This design was run with a modified .lib file in place of the original IHP SG13G2 PDK's. Gate delays, capacitances and power were changed (see the excerpt below), so these are not the results of the original IHP SG13G2. The PDK's .lef, .gds and wire RC files are unchanged.

===== src/rtl/alu_flag_wb.sv =====
// ============================================================================
// Module   : alu_flag_wb
// Brief    : Condition-gated ALU writeback stage with status flags and 2-deep FIFO
// Revision : 1.0 - initial release
// ============================================================================
`default_nettype none

module alu_flag_wb #(
    parameter int B_W  = 4,
    parameter int RD_W = 4
) (
    input  logic            clk,
    input  logic            rst,
    input  logic            InValid,
    output logic            InReady,
    input  logic [B_W-1:0]  InResult,
    input  logic            InFlagN,
    input  logic            InFlagZ,
    input  logic            InFlagC,
    input  logic            InFlagV,
    input  logic [3:0]      InCond,
    input  logic            InSetFlags,
    input  logic [RD_W-1:0] InRd,
    output logic            OutValid,
    input  logic            OutReady,
    output logic [B_W-1:0]  OutResult,
    output logic [RD_W-1:0] OutRd,
    output logic            OutWrite,
    output logic [3:0]      FlagsOut,
    output logic            ALUFlagIn,
    output logic [7:0]      CondFailCount
);

    typedef enum logic [1:0] {
        ST_EMPTY = 2'd0,
        ST_ONE   = 2'd1,
        ST_FULL  = 2'd2
    } state_t;

    localparam logic [7:0] c_FAIL_MAX = 8'hFF;

    state_t          r_state;
    state_t          w_state_nxt;

    // Flags are kept as {N,Z,C,V}
    logic [3:0]      r_flags;
    logic            w_n, w_z, w_c, w_v;
    logic            w_cond_pass;
    logic            w_push;
    logic            w_pop;

    // Head entry drives the outputs directly; tail is the second slot
    logic [B_W-1:0]  r_head_result;
    logic [RD_W-1:0] r_head_rd;
    logic            r_head_write;
    logic [B_W-1:0]  r_tail_result;
    logic [RD_W-1:0] r_tail_rd;
    logic            r_tail_write;
    logic [7:0]      r_fail_cnt;

    assign w_n = r_flags[3];
    assign w_z = r_flags[2];
    assign w_c = r_flags[1];
    assign w_v = r_flags[0];

    always_comb begin
        w_cond_pass = 1'b0;
        case (InCond)
            4'h0: w_cond_pass = w_z;
            4'h1: w_cond_pass = ~w_z;
            4'h2: w_cond_pass = w_c;
            4'h3: w_cond_pass = ~w_c;
            4'h4: w_cond_pass = w_n;
            4'h5: w_cond_pass = ~w_n;
            4'h6: w_cond_pass = w_v;
            4'h7: w_cond_pass = ~w_v;
            4'h8: w_cond_pass = w_c & ~w_z;
            4'h9: w_cond_pass = ~w_c | w_z;
            4'hA: w_cond_pass = (w_n == w_v);
            4'hB: w_cond_pass = (w_n != w_v);
            4'hC: w_cond_pass = ~w_z & (w_n == w_v);
            4'hD: w_cond_pass = w_z | (w_n != w_v);
            4'hE: w_cond_pass = 1'b1;
            default: w_cond_pass = 1'b0;
        endcase
    end

    assign InReady  = (r_state != ST_FULL);
    assign OutValid = (r_state != ST_EMPTY);
    assign w_push   = InValid & InReady;
    assign w_pop    = OutValid & OutReady;

    always_ff @(posedge clk or posedge rst) begin
        if (rst) begin
            r_state <= ST_EMPTY;
        end else begin
            r_state <= w_state_nxt;
        end
    end

    always_comb begin
        w_state_nxt = r_state;
        case (r_state)
            ST_EMPTY: if (w_push) w_state_nxt = ST_ONE;
            ST_ONE: begin
                if (w_push && !w_pop)      w_state_nxt = ST_FULL;
                else if (!w_push && w_pop) w_state_nxt = ST_EMPTY;
            end
            ST_FULL:  if (w_pop) w_state_nxt = ST_ONE;
            default:  w_state_nxt = ST_EMPTY;
        endcase
    end

    always_ff @(posedge clk or posedge rst) begin
        if (rst) begin
            r_head_result <= '0;
            r_head_rd     <= '0;
            r_head_write  <= 1'b0;
            r_tail_result <= '0;
            r_tail_rd     <= '0;
            r_tail_write  <= 1'b0;
        end else begin
            case (r_state)
                ST_EMPTY: begin
                    if (w_push) begin
                        r_head_result <= InResult;
                        r_head_rd     <= InRd;
                        r_head_write  <= w_cond_pass;
                    end
                end
                ST_ONE: begin
                    if (w_push && w_pop) begin
                        r_head_result <= InResult;
                        r_head_rd     <= InRd;
                        r_head_write  <= w_cond_pass;
                    end else if (w_push) begin
                        r_tail_result <= InResult;
                        r_tail_rd     <= InRd;
                        r_tail_write  <= w_cond_pass;
                    end
                end
                ST_FULL: begin
                    if (w_pop) begin
                        r_head_result <= r_tail_result;
                        r_head_rd     <= r_tail_rd;
                        r_head_write  <= r_tail_write;
                    end
                end
                default: ;
            endcase
        end
    end

    // Flag update and fail counting happen at push, so a following push sees the new flags
    always_ff @(posedge clk or posedge rst) begin
        if (rst) begin
            r_flags    <= 4'b0000;
            r_fail_cnt <= 8'd0;
        end else if (w_push) begin
            if (w_cond_pass && InSetFlags) begin
                r_flags <= {InFlagN, InFlagZ, InFlagC, InFlagV};
            end
            if (!w_cond_pass && (r_fail_cnt != c_FAIL_MAX)) begin
                r_fail_cnt <= r_fail_cnt + 8'd1;
            end
        end
    end

    assign OutResult     = r_head_result;
    assign OutRd         = r_head_rd;
    assign OutWrite      = r_head_write;
    assign FlagsOut      = r_flags;
    assign ALUFlagIn     = r_flags[1];
    assign CondFailCount = r_fail_cnt;

endmodule

`default_nettype wire


===== config.mk =====
export PLATFORM = ihp-sg13g2
export DESIGN_NAME = alu_flag_wb
export DESIGN_NICKNAME = d
export VERILOG_FILES = /design/src/rtl/alu_flag_wb.sv
export SDC_FILE = /design/constraint.sdc
export NUM_CORES = 1
export LEC_CHECK = 0
export ABC_AREA = 1
export BUFFER_PORTS_ARGS = -buffer_cell sg13g2_buf_2
export CAP_MARGIN = 15
export CORE_MARGIN = 22
export CORE_UTILIZATION = 49
export CTS_BUF_LIST = sg13g2_buf_2 sg13g2_buf_4 sg13g2_buf_8
export DETAILED_ROUTE_END_ITERATION = 8
export GPL_TIMING_DRIVEN = 0
export LIB_FILES = /design/modified/sg13g2_stdcell_typ_1p20V_25C.lib
export PLACE_DENSITY = 0.9
export SLEW_MARGIN = 0
export SYNTH_ARGS = -nofsm -noshare
export SYNTH_HDL_FRONTEND = slang
export SYNTH_SLANG_ARGS = --single-unit

===== constraint.sdc =====
create_clock -name clk -period 1.32 [get_ports clk]
set_clock_uncertainty 0.15 [all_clocks]
set_input_delay 0.066 -clock clk [delete_from_list [all_inputs] [get_ports clk]]
set_output_delay 0.066 -clock clk [all_outputs]
set_load 0.005 [all_outputs]

===== ihp-sg13g2_excerpts/config.mk =====
# Some lines of ihp-sg13g2/config.mk
# A value set with ?= is a default, which the design's own settings replace.
export DONT_USE_CELLS += \
sg13g2_lgcp_1 \
sg13g2_sighold \
sg13g2_slgcp_1 \
sg13g2_dfrbp_2
export IO_PLACER_V ?= Metal2
export IO_PLACER_H ?= Metal3
export CORE_MARGIN ?= 17.5
export PLACE_DENSITY ?= 0.65
export MIN_ROUTING_LAYER    ?= Metal2
export MAX_ROUTING_LAYER    ?= Metal5

===== ihp-sg13g2_excerpts/tech.lef =====
# Some lines of ihp-sg13g2/lef/sg13g2_tech.lef
LAYER Metal1
  TYPE ROUTING ;
  DIRECTION HORIZONTAL ;
  PITCH 0.42 ;
  WIDTH 0.16 ;
END Metal1
LAYER Metal2
  TYPE ROUTING ;
  DIRECTION VERTICAL ;
  PITCH 0.48 ;
  WIDTH 0.20 ;
END Metal2
LAYER Metal3
  TYPE ROUTING ;
  DIRECTION HORIZONTAL ;
  PITCH 0.42 ;
  WIDTH 0.20 ;
END Metal3
LAYER Metal4
  TYPE ROUTING ;
  DIRECTION VERTICAL ;
  PITCH 0.48 ;
  WIDTH 0.20 ;
END Metal4
LAYER Metal5
  TYPE ROUTING ;
  DIRECTION HORIZONTAL ;
  PITCH 0.42 ;
  WIDTH 0.20 ;
END Metal5
# Some lines of ihp-sg13g2/lef/sg13g2_stdcell.lef
SITE CoreSite
  CLASS CORE ;
  SIZE 0.48 BY 3.78 ;
END CoreSite

===== ihp-sg13g2_excerpts/setRC.tcl =====
# Some lines of ihp-sg13g2/setRC.tcl
# kohm/um and pF/um, for estimates until the routed wires are extracted.
set_layer_rc -layer Metal2 -resistance 2.53519E-03 -capacitance 1.69121E-04
set_layer_rc -layer Metal3 -resistance 1.54329E-03 -capacitance 1.82832E-04
set_layer_rc -layer Metal4 -resistance 6.31424E-04 -capacitance 1.66454E-04
set_layer_rc -layer Metal5 -resistance 6.84051E-04 -capacitance 8.57431E-05
set_wire_rc -signal -resistance 2.07259E-03 -capacitance 1.73072E-04
set_wire_rc -clock -resistance 2.48603E-03 -capacitance 1.44812E-04

===== ihp-sg13g2_excerpts/modified/cells.lib =====
/* modified .lib (not the original values) */
/* Excerpt of the modified library that the flow read. Cells: for some kinds of gate, the type with
   the most instances after synthesis of the first run. Some cells of the worst setup path after
   synthesis of the first run are included. Delay tables are given for some arcs of that path, cut
   to the rows and columns near its slews and loads. Where several tables fit an arc's edges, the
   slowest sets its delay; tables that set no delay on this path are left out. Further tables are
   examples, with their first few index points only. Other cells, attributes and tables are omitted.
   */
/* /design/modified/sg13g2_stdcell_typ_1p20V_25C.lib (modified) */
library (sg13g2_stdcell_typ_1p20V_25C) {
  delay_model : table_lookup;
  capacitive_load_unit (1,pf);
  leakage_power_unit : "1pW";
  time_unit : "1ns";
  voltage_unit : "1V";
  nom_voltage : 1.2;
  power_lut_template (POWER_7x7ds1) {
    variable_1 : input_transition_time;
    variable_2 : total_output_net_capacitance;
  }
  lu_table_template (TIMING_DELAY_7x7ds1) {
    variable_1 : input_net_transition;
    variable_2 : total_output_net_capacitance;
  }
  power_lut_template (passive_POWER_7x1ds1) {
    variable_1 : input_transition_time;
  }
  cell (sg13g2_a22oi_1) {
    area : 10.8486;
    cell_leakage_power : 90.2623;
    pin (Y) {
      direction : "output";
      function : "!((A1*A2)+(B1*B2))";
      timing () {
        related_pin : "A1";
        timing_sense : negative_unate;
        timing_type : combinational;
        cell_rise (TIMING_DELAY_7x7ds1) {
          index_1 ("0.0186, 0.0966, 0.174");
          index_2 ("0.001, 0.0234, 0.039");
          values ( \
            "0.0675941, 0.231937, 0.344676", \
            "0.102535, 0.27357, 0.386775", \
            "0.123313, 0.308224, 0.422441" \
          );
        }
      }
    }
    pin (A1) {
      direction : "input";
      capacitance : 0.00248289;
    }
    pin (A2) {
      direction : "input";
      capacitance : 0.00247655;
    }
    pin (B1) {
      direction : "input";
      capacitance : 0.0024303;
    }
    pin (B2) {
      direction : "input";
      capacitance : 0.00241231;
    }
  }
  cell (sg13g2_and2_1) {
    area : 9.072;
    cell_leakage_power : 71.5572;
    pin (X) {
      direction : "output";
      function : "(A*B)";
      timing () {
        related_pin : "A";
        timing_sense : positive_unate;
        timing_type : combinational;
        cell_rise (TIMING_DELAY_7x7ds1) {
          index_1 ("0.0186, 0.0966");
          index_2 ("0.001, 0.0234, 0.039");
          values ( \
            "0.079557, 0.162098, 0.214542", \
            "0.118185, 0.201894, 0.254246" \
          );
        }
      }
    }
    pin (A) {
      direction : "input";
      capacitance : 0.00223745;
    }
    pin (B) {
      direction : "input";
      capacitance : 0.00223179;
    }
  }
  cell (sg13g2_buf_1) {
    area : 7.2576;
    cell_leakage_power : 72.8092;
    pin (X) {
      direction : "output";
      function : "A";
    }
    pin (A) {
      direction : "input";
      capacitance : 0.00203705;
    }
  }
  cell (sg13g2_buf_8) {
    area : 23.5872;
    pin (X) {
      direction : "output";
      function : "A";
      timing () {
        related_pin : "A";
        timing_sense : positive_unate;
        timing_type : combinational;
        cell_fall (TIMING_DELAY_7x7ds1) {
          index_1 ("0.0186, 0.0966");
          index_2 ("0.001, 0.1872, 0.312");
          values ( \
            "0.0598888, 0.122155, 0.156087", \
            "0.0951881, 0.158603, 0.192593" \
          );
        }
      }
    }
    pin (A) {
      direction : "input";
      capacitance : 0.0077092;
    }
  }
  cell (sg13g2_dfrbpq_1) {
    area : 48.9888;
    cell_leakage_power : 285.889;
    pin (Q) {
      direction : "output";
      function : "IQ";
      timing () {
        related_pin : "CLK";
        timing_sense : non_unate;
        timing_type : rising_edge;
        cell_rise (TIMING_DELAY_7x7ds1) {
          index_1 ("0.0186, 0.0966");
          index_2 ("0.001, 0.0234");
          values ( \
            "0.128176, 0.181676", \
            "0.158984, 0.212956" \
          );
        }
      }
    }
    pin (CLK) {
      direction : "input";
      capacitance : 0.00221574;
      internal_power () {
        rise_power (passive_POWER_7x1ds1) {
          index_1 ("0.0186, 0.0966, 0.174");
          values ( \
            "0.0109363, 0.0105539, 0.01058" \
          );
        }
      }
    }
    pin (D) {
      direction : "input";
      capacitance : 0.0011357;
    }
    pin (RESET_B) {
      direction : "input";
      capacitance : 0.00406933;
    }
    ff (IQ,IQN) {
      clear : "RESET_B'";
      clocked_on : "CLK";
      next_state : "D";
    }
  }
  cell (sg13g2_inv_1) {
    area : 5.4432;
    cell_leakage_power : 31.5016;
    pin (Y) {
      direction : "output";
      function : "!(A)";
      timing () {
        related_pin : "A";
        timing_sense : negative_unate;
        timing_type : combinational;
        cell_rise (TIMING_DELAY_7x7ds1) {
          index_1 ("0.0186, 0.0966, 0.174");
          index_2 ("0.001, 0.0234");
          values ( \
            "0.0259115, 0.10697", \
            "0.0501901, 0.160498", \
            "0.0623187, 0.202898" \
          );
        }
      }
    }
    pin (A) {
      direction : "input";
      capacitance : 0.0025807;
    }
  }
  cell (sg13g2_mux2_1) {
    area : 18.144;
    cell_leakage_power : 108.389;
    pin (X) {
      direction : "output";
      function : "(!S*A0)+(S*A1)";
      timing () {
        related_pin : "A0";
        timing_sense : positive_unate;
        timing_type : combinational;
        cell_rise (TIMING_DELAY_7x7ds1) {
          index_1 ("0.0186, 0.0966, 0.174");
          index_2 ("0.001, 0.0234");
          values ( \
            "0.0660981, 0.125182", \
            "0.0958103, 0.155173", \
            "0.116029, 0.176139" \
          );
        }
      }
    }
    pin (A0) {
      direction : "input";
      capacitance : 0.00289177;
    }
    pin (A1) {
      direction : "input";
      capacitance : 0.00299999;
    }
    pin (S) {
      direction : "input";
      capacitance : 0.00525232;
    }
  }
  cell (sg13g2_nand2_1) {
    area : 7.2576;
    cell_leakage_power : 50.3723;
    pin (Y) {
      direction : "output";
      function : "!(A*B)";
      internal_power () {
        related_pin : "B";
        rise_power (POWER_7x7ds1) {
          index_1 ("0.0186, 0.0966");
          index_2 ("0.001, 0.0234");
          values ( \
            "0.00153452, 0.00165058", \
            "0.00141451, 0.0015435" \
          );
        }
      }
    }
    pin (A) {
      direction : "input";
      capacitance : 0.00202015;
    }
    pin (B) {
      direction : "input";
      capacitance : 0.00208468;
    }
  }
  cell (sg13g2_nand2b_1) {
    area : 9.072;
    pin (Y) {
      direction : "output";
      function : "!(!A_N*B)";
      timing () {
        related_pin : "A_N";
        timing_sense : positive_unate;
        timing_type : combinational;
        cell_fall (TIMING_DELAY_7x7ds1) {
          index_1 ("0.0186, 0.0966, 0.174, 0.3294");
          index_2 ("0.001, 0.0234");
          values ( \
            "0.0720478, 0.182489", \
            "0.109087, 0.22021", \
            "0.132066, 0.243531", \
            "0.164049, 0.276772" \
          );
        }
      }
    }
    pin (A_N) {
      direction : "input";
      capacitance : 0.00156953;
    }
    pin (B) {
      direction : "input";
      capacitance : 0.00211776;
    }
  }
  cell (sg13g2_nor2_1) {
    area : 7.2576;
    cell_leakage_power : 52.2418;
    pin (Y) {
      direction : "output";
      function : "!(A+B)";
    }
    pin (A) {
      direction : "input";
      capacitance : 0.00297987;
    }
    pin (B) {
      direction : "input";
      capacitance : 0.00286068;
    }
  }
  cell (sg13g2_nor2_2) {
    area : 10.8864;
    pin (Y) {
      direction : "output";
      function : "!(A+B)";
      timing () {
        related_pin : "B";
        timing_sense : negative_unate;
        timing_type : combinational;
        cell_rise (TIMING_DELAY_7x7ds1) {
          index_1 ("0.0966, 0.174");
          index_2 ("0.001, 0.0234, 0.039");
          values ( \
            "0.0510691, 0.13191, 0.178126", \
            "0.0615245, 0.159997, 0.210301" \
          );
        }
      }
    }
    pin (A) {
      direction : "input";
      capacitance : 0.00568725;
    }
    pin (B) {
      direction : "input";
      capacitance : 0.00549223;
    }
  }
  cell (sg13g2_o21ai_1) {
    area : 9.072;
    cell_leakage_power : 77.2504;
    pin (Y) {
      direction : "output";
      function : "!((A1+A2)*B1)";
      timing () {
        related_pin : "A2";
        timing_sense : negative_unate;
        timing_type : combinational;
        cell_rise (TIMING_DELAY_7x7ds1) {
          index_1 ("0.0186, 0.0966");
          index_2 ("0.001, 0.0234, 0.039");
          values ( \
            "0.0508809, 0.188237, 0.28165", \
            "0.0764707, 0.219233, 0.312953" \
          );
        }
      }
      internal_power () {
        related_pin : "B1";
        rise_power (POWER_7x7ds1) {
          index_1 ("0.0186, 0.0966");
          index_2 ("0.001, 0.0234");
          values ( \
            "0.00132913, 0.00173218", \
            "0.00120876, 0.00154695" \
          );
        }
      }
    }
    pin (A1) {
      direction : "input";
      capacitance : 0.0023938;
    }
    pin (A2) {
      direction : "input";
      capacitance : 0.00237183;
    }
    pin (B1) {
      direction : "input";
      capacitance : 0.00227884;
    }
  }
  cell (sg13g2_xnor2_1) {
    area : 14.5152;
    cell_leakage_power : 142.18;
    pin (Y) {
      direction : "output";
      function : "!(A^B)";
    }
    pin (A) {
      direction : "input";
      capacitance : 0.00584666;
    }
    pin (B) {
      direction : "input";
      capacitance : 0.00529184;
    }
  }
  cell (sg13g2_xor2_1) {
    area : 14.5152;
    pin (X) {
      direction : "output";
      function : "(A^B)";
      timing () {
        related_pin : "B";
        timing_sense : positive_unate;
        timing_type : combinational;
        when : "!A";
        cell_fall (TIMING_DELAY_7x7ds1) {
          index_1 ("0.0186, 0.0966");
          index_2 ("0.001, 0.0234");
          values ( \
            "0.0696295, 0.122013", \
            "0.0964731, 0.150099" \
          );
        }
      }
    }
    pin (A) {
      direction : "input";
      capacitance : 0.00597508;
    }
    pin (B) {
      direction : "input";
      capacitance : 0.00534103;
    }
  }
}

(results with the modified .lib)
Word-level counts from Yosys, hierarchy flattened
Cells that the tools add are included.
- reduce and logical (&&, ||, !) cells: 17
- bitwise gates (word level): 11
- add/subtract/negate cells: 1
- multiplexer cells: 18
- equality and inequality tests: 24
- operators by type and width (kind ; number):
    4-bit equality test (second input constant) ; 7
    4-bit two-way mux ; 6
    4-bit case mux with 3 select lines ; 2
    4-bit by 3-bit equality test with 1-bit output (second input constant) ; 4
    1-bit case mux with 15 select lines ; 1
    8-bit by 1-bit adder with 8-bit output (second input constant) ; 1
    4-bit by 2-bit equality test with 1-bit output (second input constant) ; 2
    2-bit two-way mux ; 4
    2-bit inequality test (second input constant) ; 4
    8-bit inequality test (second input constant) ; 1
    2-bit case mux with 3 select lines ; 1
    3-bit AND reduction ; 2
    1-bit logical AND ; 5
    1-bit inverter ; 5
    1-bit AND ; 4
    4-bit by 1-bit equality test with 1-bit output (second input constant) ; 1
    4-bit zero test ; 1
    2-bit AND reduction ; 2
    4-bit AND reduction ; 1
    1-bit zero test ; 3
    1-bit two-way mux ; 3
    3-bit inequality test (second input constant) ; 1
    1-bit case mux with 3 select lines ; 1
    3-bit nonzero test ; 1
    7 further kinds ; 8
- bits in registers: 32

Depth between registers and ports, before layout
Gate-level depths: netlist of the first run.
- word-level depth: 7
- gate-level depth with buffers: 11
- mapped depth without buffers: 10

Least setup slack after synthesis of the first run
OpenSTA, ideal clock, no wires.
- path type: reg2reg
- start point: register r_fail_cnt[0] (netlist: CondFailCount[0])
- end point: register r_fail_cnt[0] (netlist: CondFailCount[0])
- arrival: 0.994 ns
- required time: 1.070 ns
- clock period less this slack: 1.243 ns
- stages on the path, launching flop included: 9
- slack: 0.077 ns
- cells stage by stage: dfrbpq_1 -> nand3_1 -> nor2_2 -> nand3_1 -> nand2b_1 -> o21ai_1 -> nor2_2 -> buf_8 -> xor2_1
- word-level cells in the longest chain between the ends: 3
- elaborated cells between the ends (all ways): 4
- classes of those cells: add/sub (1); eq/ne (1); reduce/logical (2)
- RTL lines (element ; RTL line ; RTL):
    start, declared ; 59 ; logic [7:0] r_fail_cnt;
    start signal, assigned ; 164 ; r_fail_cnt <= r_fail_cnt + 8'd1;
    branches (longest 3 deep; another with 8-bit by 1-bit adder with 8-bit output) ; n/a ;
Several ways; the timed one is not identified.
A chain may end at the register's enable or synchronous reset.

Final worst setup path of the first run
- start point: register r_fail_cnt[0] (netlist: CondFailCount[0])
- end point: register r_fail_cnt[3] (netlist: CondFailCount[3])
The elaborated chain is that of the path after synthesis.

Use of the excerpt's cells after synthesis of the first run
- instances and area (cell type ; number ; total area (um^2)):
    o21ai_1 ; 45 ; 408.2
    nand2_1 ; 43 ; 312.1
    dfrbpq_1 ; 32 ; 1567.6
    inv_1 ; 30 ; 163.3
    nor2_1 ; 11 ; 79.8
    xnor2_1 ; 6 ; 87.1
    nand2b_1 ; 3 ; 27.2
    buf_1 ; 3 ; 21.8
    xor2_1 ; 2 ; 29.0
    nor2_2 ; 2 ; 21.8
    buf_8 ; 1 ; 23.6
    mux2_1 ; 1 ; 18.1
    a22oi_1 ; 1 ; 10.8
    and2_1 ; 1 ; 9.1
    other types (7) ; 13 ; 117.9
    all cells ; 194 ; 2897.6

Cell delays on the worst setup path before layout of the first run
OpenSTA, ideal clock, no wires.
- path type: reg2reg
- clock arrival at the launching flip-flop: 0.0000 ns
- arc by arc (cell type ; pins ; transitions ; input slew (ns) ; load capacitance (pF) ; cell delay (ns) ; arrival at the output (ns)):
    dfrbpq_1 ; CLK->Q ; rise->rise ; 0.0000 ; 0.0211 ; 0.1688 ; 0.1688
    nand3_1 ; C->Y ; rise->fall ; 0.0774 ; 0.0128 ; 0.1726 ; 0.3414
    nor2_2 ; B->Y ; fall->rise ; 0.1501 ; 0.0094 ; 0.0932 ; 0.4346
    nand3_1 ; A->Y ; rise->fall ; 0.0774 ; 0.0068 ; 0.1159 ; 0.5505
    nand2b_1 ; A_N->Y ; fall->fall ; 0.1018 ; 0.0046 ; 0.1283 ; 0.6788
    o21ai_1 ; A2->Y ; fall->rise ; 0.0519 ; 0.0056 ; 0.0907 ; 0.7696
    nor2_2 ; A->Y ; rise->fall ; 0.0834 ; 0.0161 ; 0.0711 ; 0.8407
    buf_8 ; A->X ; fall->fall ; 0.0478 ; 0.0247 ; 0.0811 ; 0.9218
    xor2_1 ; B->X ; fall->fall ; 0.0245 ; 0.0011 ; 0.0720 ; 0.9938
- arrival: 0.9938 ns
- required time: 1.0705 ns
- slack: 0.0767 ns

(results with the modified .lib)
==> results of run 1 <==
-- critical path, cell delays in order (launching register included) --
cell and delay, ps:
dfrbpq_2 170, nand3_1 170, nor2_2 90, nand3_1 130, nand2b_1 160, o21ai_1 110
nor2_2 70, buf_8 80, buf_16 70, o21ai_1 90
-- metrics by stage --
stage,setup WS [ps],util,TNS [ps],std cells,power [mW]
after global placement,-38.3,0.568,-215,238,2.47
final,-76.8,0.689,-334,294,3.04
after CTS,-16.0,0.666,-16.0,286,2.95
after floorplan,76.7,-,0,194,2.21
after global routing,-134,0.689,-795,294,3.21
after detailed placement,-244,0.582,-3040,249,2.52
-- what timing repair did --
item,CTS,global route
pin swaps,7,13
endpoints found under the hold margin,21,0
endpoints found under the setup margin,18,20
hold buffers,15,0
gates resized for setup,8,17
setup buffers,13,11
-- power by group --
part	switching, mW	internal [mW]	total, mW
Sequential	0.143	1.78	1.92
Combinational	0.382	0.357	0.739
Clock	0.193	0.189	0.382
-- registers in the layout (all words and copies together), names as in the netlist --
name,flops
r_tail_result,4
FlagsOut,4
OutRd,4
CondFailCount,8
r_tail_write,1
OutWrite,1
OutResult,4
r_tail_rd,4
r_state,2
-- synthesized netlist by cell type --
master,n
o21ai_1,45
nand2_1,43
dfrbpq_1,32
inv_1,30
nor2_1,11
xnor2_1,6
buf_1,3
nand2b_1,3
nor2b_1,3
inv_2,2
nand3_1,2
nand4_1,2
nor2_2,2
nor3_1,2
xor2_1,2
a21oi_1,1
a22oi_1,1
and2_1,1
buf_2,1
buf_8,1
mux2_1,1
-- metal layers --
| metal | global-route usage | part of all wire |
|---|---|---|
| Metal2 | 0.192 | 0.59 |
| Metal3 | 0.0796 | 0.35 |
| Metal5 | 0 | 0 |
| Metal4 | 0 | 0.058 |
-- cell type report --
class | instances | area share
flip-flops and latches | 32 | 0.394
plain buffers | 5 | 0.0136
inverters | 32 | 0.0449
clock buffers | 9 | 0.0327
repair buffers | 91 | 0.235
multi-input cells | 125 | 0.280
-- kinds of logic (layout without fill, tap and decap cells) --
kind of cell    count (synthesis)  count (layout)  share of synthesized area
flops                          32              32                      0.541
buf+inv                        37             137                     0.0802
mux                             1               1                    0.00626
xor+xnor                        8               8                     0.0401
compound gates                 47              47                      0.148
simple gates                   69              69                      0.185
-- worst max path at each step --
stage	startpoint	end	slack, ps	cells past startpoint
floorplan	CondFailCount[0]	CondFailCount[0]	80	8
global placement	CondFailCount[0]	CondFailCount[0]	-40	8
detailed placement	CondFailCount[0]	CondFailCount[3]	-240	9
CTS	CondFailCount[1]	CondFailCount[3]	-20	9
global route	CondFailCount[0]	CondFailCount[3]	-130	9
finish	CondFailCount[0]	CondFailCount[3]	-80	9
==> run summary, run 1 <==
Final Setup Violations: 7
Synth top area share: 0.541
most common cell after layout, fill and taps aside: buf_2
Initial Util: 0.499
Taps Inserted: 0
H-tree levels: 3
Routed Antenna Nets: 0
vias per cell: 5.80
Yosys cell types: 21
r2r setup slk: -80 ps
HP Class: in2reg
worst-path fanout max: 8
r2r endpoint: CondFailCount[3]
Initial DRC Count: 114
via count: 1,704
Worst Hold Launch: InValid
WP data arrival: 1330 ps
Die X-Extent: 121 um
Syn Inst Count: 194
Worst-Skew Late Latency: 200 ps
RSZ-0062 raised after global routing: true
Peak VDD IR: 10,300 uV
root buffer cell: buf_4
core area: 0.00581 sq mm
crit path time final: 1400 ps
max_cap viols: 0
synthesized area: 0.00290 sq mm
crit path kind: reg2reg
Overflow after GRT: 0
largest cells by area after synthesis: dfrbpq_1 54%, o21ai_1 14%, nand2_1 11%
hold path depth: 4
final net count: 317
detailed-route DRC error count: 0
fill count: 261
Seq/Total Area, Yosys: 0.541
die area: 0.0146 sq mm
largest net degree at the start of global routing: 9
synthesis-to-finish area growth: 38.0%
DP Wirelength: 4430 um
# port buffers: 44
TritonRoute pass-1 iters: 4
endpoints failing hold: 1
wirelength, routed: 6990 um
violations in the final reports: negative hold slack, negative setup slack
layout cell share with drive strength beyond 1: 0.269
clk slew on worst S/H paths: 30 ps
max-fanout violation count: 0
WP data required: 1260 ps
initial antenna violation count: 0
routed len/inst: 23.8 um
Seq cells post-synth: 32
Worst Hold Endpoint: r_state[0]
max_slew headroom: 0.924
I/O pin count: 45
Reg2Reg Depth: 9
P_leak: 101 nW
dpl cell area: 0.00338 sq mm
most frequent cells in the layout: 50 x buf_2, 45 x o21ai_1, 40 x nand2_1
row count: 20
Mapped Nets: 215
# clock sinks: 32
endpoint type of the worst setup path: flop
number of global-route vias before repair: 1,511
PwrDens: 761 mW/mm^2
Routability Congestion: 0.502
Synth area leader: dfrbpq_1
Finished Cell Area: 0.00400 sq mm
hold_ws: -1.48 ps
worst setup margin: -76.8 ps
Yosys warnings: 1
multi-input gate area in the final layout: 0.00112 sq mm
Die Ht: 121 um
GRT Resource Usage Total: 0.0641
Avg Cell Area, Syn: 14.9 sq um
outcome: finished with violations
Metal3 WL: 2470 um
pin slew with the least headroom to its limit: 190 ps
fmax: 716 MHz
first-pass GRT wire length: 9870 um
worst r2r src: CondFailCount[0]
clock tree from TritonCTS: built
CTS Buf Count: 9
fin crit share: 1.06
max-slew violation count: 0
Setup crit start kind: flop
flip-flop and latch area: 0.00158 sq mm
Routed Metal2 length: 4110 um
# diodes: 0
deepest clock path buffer count: 2
wire length on Metal4: 405 um
Note: power is estimated with default switching activity, not from simulation.
==> run 2: changes to the inputs <==
--- a/config.mk
+++ b/config.mk
@@ -15,6 +15,7 @@
 export GPL_TIMING_DRIVEN = 0
 export LIB_FILES = /design/modified/sg13g2_stdcell_typ_1p20V_25C.lib
 export PLACE_DENSITY = 0.9
+export SETUP_SLACK_MARGIN = 0.3
 export SLEW_MARGIN = 0
 export SYNTH_ARGS = -nofsm -noshare
 export SYNTH_HDL_FRONTEND = slang
(results with the modified .lib)
==> run 2 against run 1 <==
Against the previous run:
- the run ends with negative setup slack unresolved
- first-iteration DRC count increased by 26%
- sequential power about the same
- non-clock buffer count increased by 51
- total power increased by 13%
- clock-buffer cell count increased by 7
- setup slack got worse by 110 ps
- worst hold slack improved by 99 ps
- global-route usage increased by 2.1 points
- core utilization increased by 14 points
- sequential cell count unchanged
- maximum frequency decreased by 7.4%
- critical path depth increased by 5
==> run summary, run 2 (same netlist as run 1, synthesis figures left out) <==
GRT Resource Usage Total: 0.0856
I/O pin count: 45
# diodes: 0
Worst-Skew Late Latency: 210 ps
final design utilization: 0.825
crit path kind: reg2reg
via count: 2,089
outcome: finished with violations
wirelength, routed: 9780 um
max_cap viols: 0
first-pass GRT wire length: 13,200 um
max reg flops: 8
initial antenna violation count: 0
layout cell share with drive strength beyond 1: 0.358
GRT busiest layer: Metal2
deepest clock path buffer count: 2
max-fanout violation count: 0
# clock sinks: 32
most frequent cells in the layout: 70 x buf_2, 54 x buf_1, 45 x o21ai_1
Setup crit start kind: flop
Peak VDD IR: 9470 uV
Metal3 Usage GRT: 0.103
dpl cells: 249
Final Setup Violations: 14
endpoint type of the worst setup path: flop
grt Metal4 use: 0.0151
Taps Inserted: 0
die area: 0.0146 sq mm
fin crit share: 1.14
root buffer cell: buf_4
H-tree levels: 3
PwrDens: 720 mW/mm^2
final net count: 368
CTS Buf Count: 9
worst-path fanout max: 3
most common cell after layout, fill and taps aside: buf_2
crit path time final: 1510 ps
WP data required: 1270 ps
TritonRoute pass-1 iters: 4
pin slew with the least headroom to its limit: 189 ps
core area: 0.00581 sq mm
WP data arrival: 1460 ps
Die X-Extent: 121 um
Final Total Pwr: 3.45 mW
detailed-route DRC error count: 0
P_leak: 77.4 nW
endpoints failing hold: 0
RSZ-0062 raised after global routing: true
Place WS: -168 ps
routed len/inst: 27.8 um
violations in the final reports: negative setup slack
dpl cell area: 0.00339 sq mm
Routed Antenna Nets: 0
Finished Cell Area: 0.00479 sq mm
largest net degree at the start of global routing: 9
Metal2 global-route usage: 0.247
fmax: 663 MHz
row count: 20
Initial DRC Count: 144
number of global-route vias before repair: 1,940
Overflow after GRT: 0
DP Wirelength: 4450 um
clock tree from TritonCTS: built
fill count: 194
Die Ht: 121 um
max-slew violation count: 0
Initial Util: 0.499
final std cells w/o fill: 352
Routability Congestion: 0.495
clk slew on worst S/H paths: 40 ps
# port buffers: 44
vias per cell: 5.93
HP Class: reg2reg
max_slew headroom: 0.925
synthesis-to-finish area growth: 65.2%
worst setup margin: -189 ps
[run 2: changes by cell type in the layout (fill, tap and decap cells not counted), sizes merged]
cell,delta
dlygate4sd3,+1
buf,+57
[run 2: worst max-delay path, cell delays in order, from the launching register on]
cell,delay [ps]
dfrbpq_2,170
inv_4,40
nor2_2,70
inv_2,60
buf_8,80
a22oi_1,160
buf_1,110
buf_1,80
buf_1,80
buf_1,60
buf_1,60
buf_2,70
buf_1,60
o21ai_1,60
o21ai_1,90
[run 2: area by class of cell]
cell class                 count  area, sq um  area share
clock buffer                  16          194      0.0405
sequential                    32         1580       0.330
inverter                      32          191      0.0398
buffer                         5          123      0.0258
timing repair buffer         142         1530       0.320
multi-input combinational    125         1170       0.244
[run 2: metal layers]
metal | routed length, um | share of wire
Metal4 | 1440 | 0.15
Metal2 | 4940 | 0.50
Metal5 | 1 | 0.00010
Metal3 | 3400 | 0.35
[run 2: repair_timing]
item | in CTS | in global routing
endpoints found under the hold margin | 22 | 0
setup buffers | 64 | 7
resized for setup | 39 | 41
endpoints found under the setup margin | 32 | 33
hold buffers | 16 | 0
pin swaps | 23 | 19
[run 2: path summary, 6_finish.rpt]
kind	depth (start not counted)	start	slack [ps]	end
max in group asynchronous	4	rst	640	OutRd[2]
worst min register to register	2	r_tail_rd[0]	100	r_tail_rd[0]
worst min-delay path	2	r_tail_rd[0]	100	r_tail_rd[0]
min in group asynchronous	3	rst	130	r_tail_rd[3]
worst max-delay path	14	r_state[1]	-190	OutWrite
worst max register to register	14	r_state[1]	-190	OutWrite
[run 2: per-stage QoR]
stage	hold WS [ps]	setup TNS, ps
2_1_floorplan	-16.5	0
3_3_place_gp	57.7	-29.8
3_5_place_dp	67.1	-1790
4_1_cts	91.2	0
5_1_grt	114	-2020
6_report	97.7	-758
[run 2: power by group]
group          total (mW)  internal (mW)  switching (mW)
clock network       0.510          0.266           0.244
registers            1.93           1.78           0.157
logic                1.00          0.488           0.516
==> run 3: changes to the inputs <==
==> constraint.sdc (replaced) <==
create_clock -name clk -period 1.32 [get_ports clk]
set_clock_uncertainty 0.15 [all_clocks]
set_input_delay 0.066 -clock clk [delete_from_list [all_inputs] [get_ports clk]]
set_output_delay 0.066 -clock clk [all_outputs]
set_load 0.1 [all_outputs]
(results with the modified .lib)
==> run 3 against run 2 <==
Against the previous run:
- core utilization shrank 3.1 points
- clock power shrank 3.9%
- combinational power grew 87%
- sequential power is essentially flat
- highest routed layer is now Metal4
- critical path depth shrank 2
- setup slack gained 74 ps
- the run still ends with negative setup slack unresolved
- cell count shrank 7.4%
- die area is the same
==> run summary, run 3 (same netlist as run 1, synthesis figures left out) <==
hold_ws: 40.5 ps
Routability Congestion: 0.496
GRT Resource Usage Total: 0.0773
initial antenna violation count: 0
Die X-Extent: 121 um
largest net degree at the start of global routing: 9
wire length on Metal4: 1250 um
first-pass GRT wire length: 12,000 um
Setup crit start kind: flop
most common cell after layout, fill and taps aside: buf_2
Overflow after GRT: 0
worst r2r src: CondFailCount[1]
max-slew violation count: 0
final net count: 343
vias per cell: 6.07
core area: 0.00581 sq mm
max_cap viols: 0
Worst-Skew Late Latency: 200 ps
Place WS: -205 ps
crit path kind: reg2reg
synthesis-to-finish area growth: 59.0%
die area: 0.0146 sq mm
Final Setup Violations: 8
H-tree levels: 3
worst setup margin: -115 ps
WP data required: 1260 ps
outcome: finished with violations
max-fanout violation count: 0
Final Total Pwr: 4.29 mW
layout cell share with drive strength beyond 1: 0.365
worst-path fanout max: 2
root buffer cell: buf_4
TritonRoute pass-1 iters: 4
pin slew with the least headroom to its limit: 215 ps
Routed Metal2 length: 4830 um
clock tree from TritonCTS: built
Taps Inserted: 0
Die Ht: 121 um
P_leak: 86.5 nW
DP Wirelength: 4470 um
violations in the final reports: negative setup slack
wirelength, routed: 9460 um
I/O pin count: 45
Initial Util: 0.499
detailed-route DRC error count: 0
Peak VDD IR: 11,100 uV
Worst Hold Launch: OutReady
routed len/inst: 29.0 um
# clock sinks: 32
row count: 20
fin crit share: 1.09
HP Class: in2reg
# diodes: 0
crit path time final: 1440 ps
Metal3 WL: 3380 um
max reg flops: 8
number of global-route vias before repair: 1,852
deepest clock path buffer count: 2
WP data arrival: 1370 ps
endpoints failing hold: 0
via count: 1,980
Routed Antenna Nets: 0
most frequent cells in the layout: 58 x buf_2, 45 x o21ai_1, 41 x buf_1
endpoint type of the worst setup path: flop
PwrDens: 932 mW/mm^2
CTS Buf Count: 9
fmax: 697 MHz
clk slew on worst S/H paths: 40 ps
Setup crit start: CondFailCount[1]
# port buffers: 44
Initial DRC Count: 192
max_slew headroom: 0.914
RSZ-0062 raised after global routing: true
[run 3: cell types whose count changed in the layout (fill, tap and decap cells not counted), sizes merged]
cell / before / now
buf: 147 / 123
dlygate4sd3: 16 / 14
[run 3: metal layers]
| metal | track usage | share of wire | vias to the layer above |
|---|---|---|---|
| Metal1 | - | - | 905 |
| Metal2 | 0.218 | 0.51 | 929 |
| Metal3 | 0.0978 | 0.36 | 146 |
| Metal4 | 0.0111 | 0.13 | 0 |
| Metal5 | 0 | 0 | - |
[run 3: timing repair]
action,in CTS,in global routing
setup buffers,40,8
endpoints found under the hold margin,20,0
resized for setup,34,30
setup endpoints to repair,32,30
pin swaps,16,17
hold buffers,14,0
[run 3: path summary, 6_finish.rpt]
kind | slack, ps | depth (start not counted) | end
setup / recovery | -120 | 12 | CondFailCount[6]
hold / removal | 40 | 5 | r_tail_result[1]
setup reg to reg | -120 | 12 | CondFailCount[6]
hold reg to reg | 100 | 2 | OutResult[1]
max in group asynchronous | 650 | 4 | r_tail_write
min in group asynchronous | 100 | 3 | r_tail_result[0]
[run 3: through the flow]
| stage | setup TNS, ps | area (sq um) | std cells | util |
|---|---|---|---|---|
| detailed placement | -2350 | 3430 | 249 | 0.591 |
| global route | -1180 | 4610 | 326 | 0.793 |
| global placement | 0 | 3350 | 238 | 0.577 |
| CTS | 0 | 4400 | 318 | 0.758 |
| finish | -549 | 4610 | 326 | 0.793 |
| floorplan | -618 | 2950 | 194 | - |
[run 3: power by group]
part | internal (mW) | switching [mW]
Sequential | 1.78 | 0.153
Clock | 0.255 | 0.234
Combinational | 0.495 | 1.37
Total | 2.53 | 1.76
[run 3: worst max-delay path, cell delays in order, from the launching register on]
cell and delay (ps):
dfrbpq_2 160, nand3_1 170, nor2_2 90, nand3_1 140, buf_1 90, buf_1 60
buf_1 60, buf_1 60, buf_1 70, buf_1 80, xnor2_1 60, nand2_1 80
o21ai_1 60
[run 3: final cells by class]
type	count	area (sq um)
Timing Repair Buffer	117	1340
Fill cell	194	1200
Clock buffer	15	185
Multi-Input combinational cell	125	1170
Sequential cell	32	1580
Buffer	5	131
Inverter	32	191
